[config.mk]
export PLATFORM = ihp-sg13g2
export DESIGN_NAME = inverter_arbiter_flat
export DESIGN_NICKNAME = d
export VERILOG_FILES = /design/src/rtl/inverter_arbiter_if.sv /design/src/rtl/inverter_arbiter.sv /design/src/flat_wrapper.sv
export SDC_FILE = /design/constraint.sdc
export NUM_CORES = 1
export LEC_CHECK = 0
export ABC_CLOCK_PERIOD_IN_PS = 1240
export BUFFER_PORTS_ARGS = -buffer_cell sg13g2_buf_4
export CAP_MARGIN = 20
export CORE_MARGIN = 35
export CORE_UTILIZATION = 40
export CTS_BUF_LIST = sg13g2_buf_16
export CTS_CLUSTER_DIAMETER = 120
export CTS_CLUSTER_SIZE = 6
export DETAILED_ROUTE_END_ITERATION = 8
export PLACE_DENSITY = 0.66
export SKIP_LAST_GASP = 1
export SLEW_MARGIN = 20
export SYNTH_ARGS = -nofsm -noshare
export SYNTH_HDL_FRONTEND = slang
export SYNTH_SLANG_ARGS = --single-unit
[constraint.sdc]
create_clock -name clk -period 1.24 [get_ports clk]
set_input_delay 0.062 -clock clk [delete_from_list [all_inputs] [get_ports clk]]
set_output_delay 0.062 -clock clk [all_outputs]
set_load 0.03 [all_outputs]
[src/rtl/inverter_arbiter_if.sv]
// Request and response channels between the
// client blocks and the shared inverter.
interface inverter_arbiter_if #(
  parameter int WIDTH = 8
) ();
  logic [3:0]         req_valid;
  logic [4*WIDTH-1:0] req_data;
  logic [3:0]         req_ready;
  logic               rsp_valid;
  logic               rsp_ready;
  logic [1:0]         rsp_id;
  logic [WIDTH-1:0]   rsp_data;

  modport master (
    output req_valid,
    output req_data,
    input  req_ready,
    input  rsp_valid,
    output rsp_ready,
    input  rsp_id,
    input  rsp_data
  );

  modport slave (
    input  req_valid,
    input  req_data,
    output req_ready,
    output rsp_valid,
    input  rsp_ready,
    output rsp_id,
    output rsp_data
  );
endinterface

[src/rtl/inverter_arbiter.sv]
// Round-robin arbiter sharing one registered
// inverter between four requesters.
module inverter_arbiter #(
  parameter int WIDTH = 8
) (
  input  logic                clk,
  input  logic                reset,
  inverter_arbiter_if.slave   bus,
  output logic                busy
);

  typedef enum logic [1:0] {
    IDLE,
    EVAL,
    RESP
  } state_t;

  state_t             state;
  state_t             state_n;
  logic [1:0]         ptr;
  logic [1:0]         win;
  logic [1:0]         idx;
  logic               found;
  logic [3:0]         grant;
  logic               xfer;
  logic [WIDTH-1:0]   op;
  logic [1:0]         id;
  logic [WIDTH-1:0]   rsp_data_q;
  logic [1:0]         rsp_id_q;
  logic [WIDTH-1:0]   slice;

  // Search upward from ptr; first pending request wins.
  always_comb begin
    win   = ptr;
    idx   = ptr;
    found = 1'b0;
    for (int k = 0; k < 4; k++) begin
      idx = ptr + 2'(k);
      if (!found && bus.req_valid[idx]) begin
        found = 1'b1;
        win   = idx;
      end
    end
  end

  always_comb begin
    grant = '0;
    if (state == IDLE && !reset && found)
      grant[win] = 1'b1;
  end

  assign xfer  = |(bus.req_valid & grant);
  assign slice = bus.req_data[win*WIDTH +: WIDTH];

  always_ff @(posedge clk) begin
    if (reset)
      state <= IDLE;
    else
      state <= state_n;
  end

  always_comb begin
    state_n = state;
    unique case (state)
      IDLE: if (xfer) state_n = EVAL;
      EVAL: state_n = RESP;
      RESP: if (bus.rsp_ready) state_n = IDLE;
      default: state_n = IDLE;
    endcase
  end

  always_ff @(posedge clk) begin
    if (reset) begin
      ptr        <= '0;
      op         <= '0;
      id         <= '0;
      rsp_data_q <= '0;
      rsp_id_q   <= '0;
    end else begin
      if (xfer) begin
        op  <= slice;
        id  <= win;
        ptr <= win + 2'd1;
      end
      if (state == EVAL) begin
        rsp_data_q <= ~op;
        rsp_id_q   <= id;
      end
    end
  end

  assign bus.req_ready = grant;
  assign bus.rsp_valid = (state == RESP);
  assign bus.rsp_data  = rsp_data_q;
  assign bus.rsp_id    = rsp_id_q;
  assign busy          = (state != IDLE);

endmodule

[src/flat_wrapper.sv]
// flat-port wrapper written by rule: the top's interface ports become plain ports
module inverter_arbiter_flat 
#(
  parameter int WIDTH = 8
)
  (clk, reset, busy, bus_req_valid, bus_req_data, bus_req_ready, bus_rsp_valid, bus_rsp_ready, bus_rsp_id, bus_rsp_data);
  inverter_arbiter_if #(.WIDTH(WIDTH)) bus_i ();
  input  logic clk;
  input  logic reset;
  output logic busy;
  input wire logic [$bits(bus_i.req_valid)-1:0] bus_req_valid;
  input wire logic [$bits(bus_i.req_data)-1:0] bus_req_data;
  output wire logic [$bits(bus_i.req_ready)-1:0] bus_req_ready;
  output wire logic [$bits(bus_i.rsp_valid)-1:0] bus_rsp_valid;
  input wire logic [$bits(bus_i.rsp_ready)-1:0] bus_rsp_ready;
  output wire logic [$bits(bus_i.rsp_id)-1:0] bus_rsp_id;
  output wire logic [$bits(bus_i.rsp_data)-1:0] bus_rsp_data;
  assign bus_i.req_valid = bus_req_valid;
  assign bus_i.req_data = bus_req_data;
  assign bus_req_ready = bus_i.req_ready;
  assign bus_rsp_valid = bus_i.rsp_valid;
  assign bus_i.rsp_ready = bus_rsp_ready;
  assign bus_rsp_id = bus_i.rsp_id;
  assign bus_rsp_data = bus_i.rsp_data;
  inverter_arbiter #(.WIDTH(WIDTH)) u_core (.clk(clk), .reset(reset), .bus(bus_i), .busy(busy));
endmodule
==> out/results.txt, run 1 <==
For the warning count from the yosys run, the log shows 1. The die covers 0.0220 sq mm. The average routed wire per standard cell came out at 25.7 um. Clock transition time at the flip-flop clock pins of the worst setup and hold paths: 20 ps. The logs give 48.0% for the proportion of synthesized chip area in sequential cells and 0 for the number of antenna-violating nets in the routed design. For the final hold violation count, the log shows 0.

The later pin in the worst-skew pair is clocked with a latency of 130 ps. For the sum of net half-perimeters after detailed placement, the log shows 5.42 mm. Including well taps, the total number of placed cells is 231. The clock passes through at most 2 buffers.

For the worst setup path, the data arrival time is 1090 ps. The routed via count divided by cell count was 5.01; the max-fanout violation count was 0. For the sink count of the clock tree, the log shows 24.

Counting flops and latches in the post-synthesis netlist gives 24. For the number of tap cells inserted, the log shows 0. The worst path meets setup with 92.3 ps of slack.

The destination of the worst register-to-register timing path was u_core.op[1]. In the final layout, flip-flops and latches occupy 0.00118 sq mm. The floorplan step defined a core boundary enclosing 0.00558 sq mm. Based on the critical path, the design can be clocked at up to 0.871 GHz. The final critical path takes up 92.6% of the cycle.

The critical path runs through a total of 7 cells. For this run the aggregate overflow at the end of global routing stands at 0. For this run, design rule violations remaining after detail routing come to 0. For this design the static power due to leakage is 150 nW.

The largest voltage drop on the vdd net was 2440 uV; the final antenna diode count was 0. The power density normalized to cell area was 705 mW/mm^2; the initial antenna violation count was 0. For the area of combinational cells with multiple inputs, the log shows 0.00114 sq mm. The area growth from synthesis to layout is 50.0%. The worst setup path is captured at an output port. For the worst setup path, the data required time is 1180 ps.

The transition time at the pin with the least slew margin was 255 ps; the depth of the worst register-to-register path was 8. Clock skew on the completed layout was measured at 0.883 ps. The library cell used as clock root buffer was buf_16.

The most critical setup path has its endpoint at bus_req_ready[1]. The final critical delay including setup and external delays is 1150 ps. The run gives 0.00339 sq mm as the cell area after placement. The largest individual stage delay along the critical path comes from the cell dfrbpq_2. The largest fanout on the critical path was 7; the maximum level of the CTS H-tree was 2. The tools report the critical register-to-register path startpoint as u_core.ptr[0]. Cells with a size suffix above 1 make up 29.0% of the layout. The synthesized netlist contains 25 unique library cells.

Setup violations remaining at the end of the flow were counted as 0. Internal portion of total power: 2.07 mW. The first global-routing pass estimated 9.15 mm of wire. The critical path's largest stage delay was 200 ps; the proportion of power drawn by combinational gates was 20.7%.

The run gives 0 as the number of violations of the max-capacitance limit. For the finished layout cell area, the log shows 0.00367 sq mm. The largest net degree at the start of global routing was 9. The start point of the critical path is u_core.ptr[1].

The worst hold path class is in -> reg. In the synthesized netlist, the number of instances is 148. Pin placement for this block handled 55 I/O pins. The critical path is of the reg -> out type. The detailed router finished its first iteration with 69 violations. The die is 148 um tall. Setup repair after global routing left no endpoint under its margin. In this run the core area contains 19 standard-cell rows. STA classifies the critical path startpoint as a flip-flop. The final estimated routing congestion in global placement is 0.591, and the initial core utilization is 43.8%. The cell that appears most often on the critical path is nor2b_2. The cell area that synthesis handed to floorplanning was 0.00245 sq mm.

The total of fill cells in the finished design is 284, and the worst path buffer plus inverter count is 2. The run gives 110 ps as the reg-to-reg setup timing slack. The logs give 282 for the number of nets in the layout and 1207 for the total vias in the final route. After the flow finishes, the layout carries non-filler instances totaling 241.

Across every metal layer, demand over resource in global routing totals 3.87%. The kind of cell with the highest combined delay along the critical path is simple AND/OR/NAND/NOR gates. The smallest hold slack came out at 145 ps. The worst relative slew slack was 89.8%.

Sequential cells burn 48.1% of the power. Input and output buffers added on the ports amount to 54. Per report_power, the clock group accounts for 31.2% of the total. The flow ran to the end, and the final reports show no timing, DRC or antenna violations.

The signal on the critical path passes through or2_1 -> a21oi_1 -> o21ai_1 -> buf_1 -> nor2b_2 -> nor2b_2 -> buf_4. The via count of the first global-routing pass was 1284; the switching power was 0.516 mW. Clock tree synthesis inserted a total of 5 buffers. The die is 148 um wide. The final layout contains routed wiring with a total length of 6.18 mm.

The run gives 4 as the length of the first detailed-routing pass in iterations. The net switching share of the total power was 19.9%. The count of pins over their slew limit was 0.

Adding up every negative setup slack in the final design gives 0 ps. In this run the mean area of a mapped cell was 16.5 sq um. The pre-CTS setup slack is 6.21 ps. TritonCTS built the clock tree.
[stage by stage]
stage | util [%] | power (mW)
5_1_grt | 65.8 | 2.69
3_3_place_gp | 60.7 | 1.76
2_1_floorplan | - | 1.60
6_report | 65.8 | 2.59
4_1_cts | 65.1 | 2.59
3_5_place_dp | 60.7 | 1.78
[flip-flops by register name, summed over array words and instances, names as in the netlist]
signal and flops:
u_core.bus.rsp_data 8, u_core.bus.rsp_id 2, u_core.id 2, u_core.op 8, u_core.ptr 2, u_core.state 2
[repair_timing]
action | CTS | global route
gates resized for setup | 1 | 3
setup buffers | 2 | 3
endpoints found under the setup margin | 1 | 13
cloned | 0 | 0
pin swaps | 1 | 3
hold buffers | 0 | 0
[placed cells by master, fill, tap and decap left out]
cell	netlist	routed
and2_1	3	3
inv_1	2	2
nor3_2	0	1
a21oi_1	14	14
dfrbpq_1	24	23
buf_1	4	14
nand3b_1	1	1
a21o_1	2	2
buf_4	1	55
buf_16	1	5
nor2b_1	10	8
nand2_1	22	22
nand2b_1	4	4
nor2b_2	0	2
a22oi_1	8	8
o21ai_1	6	6
buf_2	2	5
nor2_2	1	1
tiehi	1	24
mux2_1	16	16
nor4_1	1	1
or2_1	2	2
dfrbpq_2	0	1
nor2_1	19	19
xnor2_1	1	1
nand4_1	1	1
[worst reg2reg max path: cells and delay by family (launching register included)]
kind                   cells  stage delay [ps]
DFF                        1              210
AOI/OAI and AO/OA          2              170
and+or+nand+nor            3              260
buffers and inverters      2              230
muxes                      1              140
[power by group through the flow]
stage                     clock, mW  combinational, mW  sequential, mW
after floorplan                   0              0.334            1.27
after global routing          0.843              0.586            1.26
after CTS                     0.817              0.529            1.25
final                         0.807              0.536            1.25
after detailed placement          0              0.521            1.25
after global placement            0              0.510            1.25
[cell type report]
type                       count  area share, %
clock buffer                   5           6.18
sequential                    24           32.1
timing repair buffer          74           25.7
multi-input combinational    112           31.0
tie                           24           4.74
inverter                       2          0.296
[cell usage after synthesis, drive strengths merged]
cell type	count	area (sq um)
a21o	2	25.4
a21oi	14	127
a22oi	8	86.8
and2	3	27.2
buf	9	131
dfrbpq	24	1180
inv	2	10.9
mux2	16	290
nand2	22	160
nand2b	4	36.3
nand3b	1	12.7
nand4	1	10.9
nor2	20	149
nor2b	10	90.7
nor3	1	9.07
nor4	1	10.9
o21ai	6	54.4
or2	2	18.1
tiehi	1	7.26
xnor2	1	14.5
[how the worst min path moves through the flow]
stage | startpoint | to | slack, ps | cells past startpoint
detailed placement | u_core.id[0] | u_core.bus.rsp_id[0] | 290 | 2
global route | reset | u_core.state[0] | 160 | 3
CTS | reset | u_core.state[0] | 150 | 3
finish | reset | u_core.state[0] | 150 | 3
global placement | reset | u_core.state[0] | 280 | 3
floorplan | bus_rsp_ready | u_core.state[1] | 200 | 2
[per-layer routing]
layer / global-route usage (%) / vias up / wire, um
Metal5: 0 / - / 0
Metal3: 7.50 / 7 / 3320
Metal4: 0 / 0 / 25
Metal2: 7.97 / 518 / 2830
Metal1: - / 682 / -
[cells by family after synthesis]
family	Yosys count	synth area share, %
compound gates	30	12.0
xor+xnor	1	0.593
buf+inv	11	5.78
flops	24	48.0
mux	16	11.9
other cells	1	0.297
simple gates	65	21.4
No activity file was read; power rests on OpenSTA's default activity.
==> inputs of run 2 (changes only) <==
--- a/config.mk
+++ b/config.mk
@@ -14,6 +14,7 @@
 export CTS_CLUSTER_DIAMETER = 120
 export CTS_CLUSTER_SIZE = 6
 export DETAILED_ROUTE_END_ITERATION = 8
+export MAX_ROUTING_LAYER = Metal4
 export PLACE_DENSITY = 0.66
 export SKIP_LAST_GASP = 1
 export SLEW_MARGIN = 20
==> out/results.txt, run 2 (synthesis results as in run 1) <==
In this run the clock root is driven by a buf_16. The length of the first detailed-routing pass in iterations is 3 (-1), and the count of endpoints failing setup in the final report is 0 (unchanged). The min-delay analysis places its worst path in the category in -> reg. The run gives 282 (unchanged) as the number of nets in the layout. The core box area came out at 0.00558 sq mm (unchanged). The global-route track usage on Metal3 is 7.51% (+0.016 points). Cell type with the highest occurrence count on the critical path: nor2b_2. The initial antenna violation count was 0 (unchanged). The run gives 2430 uV (-0.61%) as the largest voltage drop on the vdd net. The run gives 5.32% (+1.5 points) as the all-layer global routing usage. The logs give 9.14 mm (about the same) for the first-pass GRT wire length and 130 ps (about the same) for the clock latency of the later-clocked register in the worst-skew pair.

The count of input and output buffers came out at 54 (unchanged). The final antenna diode count was 0 (unchanged); the power density normalized to cell area was 704 mW/mm^2 (-0.19%). The number of rows in the core area was 19 (unchanged). The logs give 89.9 ps (-2.33 ps) for the post-route worst setup slack and 83 (+20%) for the number of DRC markers after the initial detailed-route iteration. The proportion of layout cells with a drive suffix above 1 is 29.0% (unchanged), and the peak clock frequency supported by timing is 0.870 GHz (-0.20%). The run finished with clean final reports. Leakage power: 150 nW (unchanged). The worst path buffer plus inverter count is 2 (unchanged), and the average routed wire per standard cell is 25.5 um (-0.73%). The critical path arrival is 1090 ps (about the same).

The run gives 43.8% (unchanged) as the initial core utilization. The largest net degree at the start of global routing is 9 (unchanged), and the number of placed instances with taps included is 231 (unchanged). The hold buffer count at CTS was 0 (unchanged). Global-route layer with the greatest usage: Metal2.

For the TritonCTS buffer count, the log shows 5 (unchanged). The number of placed I/O pins came out at 55 (unchanged). The tools report the sum of net half-perimeters after detailed placement as 5.42 mm (unchanged).

The die outline height was 148 um (unchanged). The signal on the critical path passes through or2_1 -> a21oi_1 -> o21ai_1 -> buf_1 -> nor2b_2 -> nor2b_2 -> buf_4. Count of pins over their slew limit: 0 (unchanged). On the critical path, the stage with the largest delay is an instance of dfrbpq_2.

Setup repair after global routing left no endpoint under its margin. The top cell types in the final layout, fill and taps aside, are buf_4, tiehi, dfrbpq_1, nand2_1, nor2_1. The tools report the global routing Metal4 resource utilization as 0% (unchanged).

Final cycle utilization of the critical path: 92.7% (+0.19 points). The final critical delay including setup and external delays works out to 1150 ps (+2.33 ps). The run gives 0.00118 sq mm (unchanged) as the area occupied by registers. The logs give 0 (unchanged) for the total overflow reported by the global router and 1180 ps (about the same) for the data required time at the worst endpoint. The total of fill cells in the finished design was 284 (unchanged). For the number of violations of the max-capacitance limit, the log shows 0 (unchanged). The buffer levels on the longest clock path was 2 (unchanged); the worst relative slew slack was 89.8% (about the same). The number of antenna-violating nets in the routed design came out at 0 (unchanged).

Category of the worst setup path capture point: an output port. The largest fanout on the critical path is 7 (unchanged). The logs give 0 (unchanged) for the max-fanout violation count and 0 (unchanged) for the final hold violation count. The Metal2 demand-to-capacity share in global routing came out at 7.89% (-0.081 points).

Post-detailed-route DRC marker count: 0 (unchanged). Leaving out fill and tap cells, the most frequent cell in the layout is buf_4. The clock transition time at the flip-flop clock pins of the worst setup and hold paths came out at 20 ps (about the same).

The tools report the number of tap cells inserted as 0 (unchanged). Area of combinational cells with multiple inputs: 0.00114 sq mm (unchanged). The cell family contributing the most delay on the critical path is simple AND/OR/NAND/NOR gates. The die extent in x works out to 148 um (unchanged). Pre-CTS setup slack: 6.21 ps (unchanged).

The layout overhead on the synthesized area is 50.0% (unchanged), and the count of non-filler cells in the finished layout is 241 (unchanged). Total routed wirelength: 6.14 mm (-0.73%). Final estimated routing congestion in global placement: 0.741 (+25%). For the setup clock skew after layout, the log shows 0.939 ps (+0.0560 ps). TritonCTS built the clock tree.

The transition time at the pin with the least slew margin was 256 ps (+1.25 ps); the total vias in the final route was 1194 (-1.1%). The logs give 0.0220 sq mm (unchanged) for the floorplan die area and 2 (unchanged) for the maximum level of the CTS H-tree. The worst setup path is launched from a flip-flop.

The routed via count divided by cell count was 4.95 (-1.1%). The critical path's largest stage delay is 200 ps (about the same). The run gives 1306 (+1.7%) as the via count of the first global-routing pass. The setup path with the least slack is of type reg -> out. The tools report the sink count of the clock tree as 24 (unchanged).
[run 2: cell counts in the layout (fill, tap and decap cells not counted)]
Identical to the previous run, type by type.
[run 2: metrics by stage]
step / total power [mW] / util [%] / setup TNS, ps / hold slack (ps) / instance area (sq um)
after floorplan: 1.60 / - / 0 / 202 / 2610
after global placement: 1.76 / 60.7 / 0 / 285 / 3390
after global routing: 2.68 / 65.8 / 0 / 161 / 3670
after detailed placement: 1.78 / 60.7 / 0 / 293 / 3390
after CTS: 2.59 / 65.1 / -9.90 / 155 / 3640
final: 2.58 / 65.8 / 0 / 145 / 3670
[run 2: layout make-up]
type / instances / area share (%)
clock buffer: 5 / 6.18
tie: 24 / 4.74
sequential: 24 / 32.1
timing repair buffer: 74 / 25.7
inverter: 2 / 0.296
multi-input combinational: 112 / 31.0
[run 2: worst register-to-register path, stage by stage (launching register included)]
cell and delay, ps:
dfrbpq_1 210, nor2b_1 60, o21ai_1 90, nand4_1 120
buf_2 110, buf_2 130, mux2_1 140, a22oi_1 80
nand2_1 70
[run 2: final timing paths]
kind              slack (ps)                  from                    to  cells after the start
hold / removal           150                 reset       u_core.state[0]                      3
setup reg to reg         120         u_core.ptr[0]          u_core.op[1]                      8
setup / recovery          90         u_core.ptr[1]      bus_req_ready[1]                      7
hold reg to reg          300  u_core.bus.rsp_id[0]  u_core.bus.rsp_id[0]                      2
[run 2: repair_timing]
action / in CTS / in global routing
setup buffers: 2 / 3
setup endpoints to repair: 1 / 13
endpoints found under the hold margin: 0 / 0
pin swaps: 1 / 3
resized for setup: 1 / 3
[run 2: where the power goes]
group | internal (mW) | total (mW) | switching, mW
clock network | 0.586 | 0.804 | 0.218
logic | 0.289 | 0.536 | 0.248
registers | 1.20 | 1.24 | 0.0457
total | 2.07 | 2.58 | 0.511
[run 2: metal layers]
metal | vias up | wire length, um
Metal3 | 6 | 3310
Metal4 | 0 | 13
Metal2 | 506 | 2810
Metal1 | 682 | -
Metal5 | - | 0
==> inputs of run 3 (changes only) <==
--- a/config.mk
+++ b/config.mk
@@ -6,16 +6,18 @@
 export NUM_CORES = 1
 export LEC_CHECK = 0
 export ABC_CLOCK_PERIOD_IN_PS = 1240
-export BUFFER_PORTS_ARGS = -buffer_cell sg13g2_buf_4
+export BUFFER_PORTS_ARGS = -buffer_cell sg13g2_buf_2
 export CAP_MARGIN = 20
+export CELL_PAD_IN_SITES_DETAIL_PLACEMENT = 0
+export CELL_PAD_IN_SITES_GLOBAL_PLACEMENT = 1
 export CORE_MARGIN = 35
-export CORE_UTILIZATION = 40
+export CORE_UTILIZATION = 39
 export CTS_BUF_LIST = sg13g2_buf_16
 export CTS_CLUSTER_DIAMETER = 120
 export CTS_CLUSTER_SIZE = 6
 export DETAILED_ROUTE_END_ITERATION = 8
 export MAX_ROUTING_LAYER = Metal4
-export PLACE_DENSITY = 0.66
+export PLACE_DENSITY_LB_ADDON = 0.1
 export SKIP_LAST_GASP = 1
 export SLEW_MARGIN = 20
 export SYNTH_ARGS = -nofsm -noshare
==> out/results.txt, run 3 (synthesis results as in run 1) <==
The tools report the via count of the first global-routing pass as 1299 (-0.54%). For hold timing, the worst endpoint is u_core.state[0]. The tools report the category of the worst setup path capture point as an output port. For the final design utilization, the log shows 56.6% (-9.2 points). The tools report the final hold violation count as 0 (unchanged).

The worst setup path is launched from a flip-flop. The power density normalized to cell area works out to 755 mW/mm^2 (+7.2%). The logs give 130 ps (about the same) for the clock latency of the later-clocked register in the worst-skew pair and 0 (unchanged) for the post-detailed-route DRC marker count. The run gives 9 (unchanged) as the largest net degree at the start of global routing.

The run gives 339 (+19%) as the total of fill cells in the finished design. The largest fanout on the critical path is 7 (unchanged). Setup clock skew after layout: 0.642 ps (-0.297 ps). The hold buffer count at CTS came out at 0 (unchanged). The data required time at the worst endpoint was 1180 ps (about the same). Routed via count divided by cell count: 5.10 (+3.0%).

The startpoint identified for the worst hold timing path is reset. The number of antenna-violating nets in the routed design came out at 0 (unchanged). The count of non-filler cells in the finished layout was 238 (-1.2%).

Transition time at the pin with the least slew margin: 207 ps (-49.0 ps). The tools report the critical register-to-register path startpoint as u_core.ptr[1]. The logs give 5 (unchanged) for the TritonCTS buffer count and 5.08% (-0.24 points) for the all-layer global routing usage. Worst relative slew slack: 91.7% (+2.0 points). The run finished with clean final reports. The internal portion of total power is 2.03 mW (-1.9%), and the detailed-routed wire length on Metal4 is 42 um (+220%). Worst hold path class: in -> reg. The run gives 4220 uV (+74%) as the largest voltage drop on the vdd net. The tools report the total overflow reported by the global router as 0 (unchanged).

The length of the first detailed-routing pass in iterations came out at 4 (+1). Final antenna diode count: 0 (unchanged). The initial antenna violation count came out at 0 (unchanged).

The logs give 0.00310 sq mm (-8.7%) for the cell area after placement and 6.02 mm (-2.0%) for the total routed wirelength. For the relative contribution of sequential cells to total power, the log shows 49.0% (+0.9 points). The maximum level of the CTS H-tree is 2 (unchanged).

The run gives 0 (unchanged) as the count of pins over their slew limit. The logs give 24 (unchanged) for the sink count of the clock tree and 8.79 mm (-3.9%) for the first-pass GRT wire length. The average routed wire per standard cell is 25.3 um (-0.74%), and the clock transition time at the flip-flop clock pins of the worst setup and hold paths is 20 ps (about the same).

The number of DRC markers after the initial detailed-route iteration was 78 (-6.0%). The run gives 0.861 GHz (-0.97%) as the peak clock frequency supported by timing. Setup repair after global routing left no endpoint under its margin. The depth of the worst register-to-register path is 8 (unchanged). The net switching share of the total power is 20.0% (+0.19 points). Number of placed instances with taps included: 228 (-1.3%).

The final critical delay including setup and external delays was 1160 ps (+11.2 ps). The endpoint identified for the worst register-to-register timing path is u_core.op[1]. The tools report the switching power as 0.507 mW (-0.72%). The Metal2 wire length was 2.90 mm (+2.9%). The sum of Metal3 wire segment lengths after detailed routing was 3.08 mm (-7.0%); the proportion of power drawn by combinational gates was 19.5% (-1.3 points).

The final cycle utilization of the critical path was 93.7% (+0.90 points); the die outline height was 149 um (+0.67%). Proportion of layout cells with a drive suffix above 1: 29.0% (-0.054 points). Number of rows in the core area: 20 (+1). The startpoint-to-endpoint class of the critical path was reg -> out. TritonCTS built the clock tree. The number of nets in the layout was 279 (-1.1%); the buffer levels on the longest clock path was 2 (unchanged).

The overall power after layout was 2.54 mW (-1.7%); the critical path arrival was 1100 ps (about the same). The die extent in x was 149 um (+0.67%). The run gives 100 ps (-20 ps) as the reg-to-reg setup timing slack. For the total vias in the final route, the log shows 1214 (+1.7%).

Compared with the post-synthesis result, the final layout area differs by 37.6%. For the setup TNS, the log shows 0 ps (unchanged). Top layer used by detailed routing: Metal4. The leakage power was 182 nW (+22%); the sum of net half-perimeters after detailed placement was 5.16 mm (-4.7%).

Count of input and output buffers: 54 (unchanged). The run gives 55 (unchanged) as the number of placed I/O pins. The portion of total power attributed to the clock network is 31.6% (+0.5 points).

Number of tap cells inserted: 0 (unchanged). Number of violations of the max-capacitance limit: 0 (unchanged). The initial core utilization came out at 41.1% (-2.7 points). The floorplan die area came out at 0.0223 sq mm (+1.3%).

The run gives 0.00337 sq mm (-8.3%) as the finished layout cell area. The tree is rooted in a buf_16. In the layout the commonest cells are buf_2, tiehi, nand2_1, dfrbpq_1, nor2_1. The logs give 0.00595 sq mm (+6.6%) for the core box area and 0 (unchanged) for the max-fanout violation count. The run gives 0 (unchanged) as the count of endpoints failing setup in the final report.

The depth of the worst hold-timing path was 2 (-1); the final estimated routing congestion in global placement was 0.690 (-6.9%). The library cell used most frequently in the layout, excluding fill and tap cells, is buf_2.
==> run 3: cell count changes in the layout (fill, tap and decap cells not counted), sizes merged <==
cell	before	now
buf	79	76
==> run 3: metrics by stage <==
step / hold slack (ps) / worst slack [ps]
floorplan: 202 / 149
global placement: 225 / 55.7
detailed placement: 224 / 28.6
CTS: 82.6 / 5.17
global route: 100 / 13.6
finish: 86.9 / 78.7
==> run 3: routing by layer <==
| layer | vias to the layer above | track usage, % |
|---|---|---|
| Metal1 | 678 | - |
| Metal2 | 525 | 7.95 |
| Metal3 | 11 | 6.83 |
| Metal4 | 0 | 0 |
| Metal5 | - | - |
==> run 3: power groups by stage <==
stage | Sequential (mW) | Clock [mW] | Combinational, mW
6_report | 1.24 | 0.802 | 0.495
3_5_place_dp | 1.25 | 0 | 0.481
3_3_place_gp | 1.25 | 0 | 0.474
4_1_cts | 1.24 | 0.819 | 0.482
2_1_floorplan | 1.27 | 0 | 0.334
5_1_grt | 1.26 | 0.843 | 0.542
==> run 3: worst max-delay path, cell delays in order (launching register included) <==
cell      delay [ps]
dfrbpq_2         210
or2_1            120
a21oi_1           80
o21ai_1          110
buf_1             90
nor2b_2          100
nor2b_1          130
buf_2            130
==> run 3: worst max path at each step <==
| stage | slack, ps | depth (start not counted) | to | startpoint |
|---|---|---|---|---|
| 2_1_floorplan | 150 | 5 | bus_req_ready[1] | u_core.state[0] |
| 3_3_place_gp | 60 | 8 | u_core.op[3] | u_core.ptr[1] |
| 3_5_place_dp | 30 | 8 | u_core.op[3] | u_core.ptr[1] |
| 4_1_cts | 5 | 6 | bus_req_ready[3] | u_core.ptr[1] |
| 5_1_grt | 10 | 7 | bus_req_ready[1] | u_core.ptr[1] |
| 6_report | 80 | 7 | bus_req_ready[1] | u_core.ptr[1] |
==> run 3: timing repair <==
item                       in CTS  in global routing
setup endpoints to repair       0                 13
resized for setup               0                  4
setup buffers                   0                  5
==> run 3: cell type report <==
type                            count  area, sq um  area share [%]
Inverter                            2         10.9           0.323
Tie cell                           24          174            5.17
Clock buffer                        5          227            6.73
Timing Repair Buffer               71          648            19.2
Multi-Input combinational cell    112         1130            33.5
Sequential cell                    24         1180            35.0
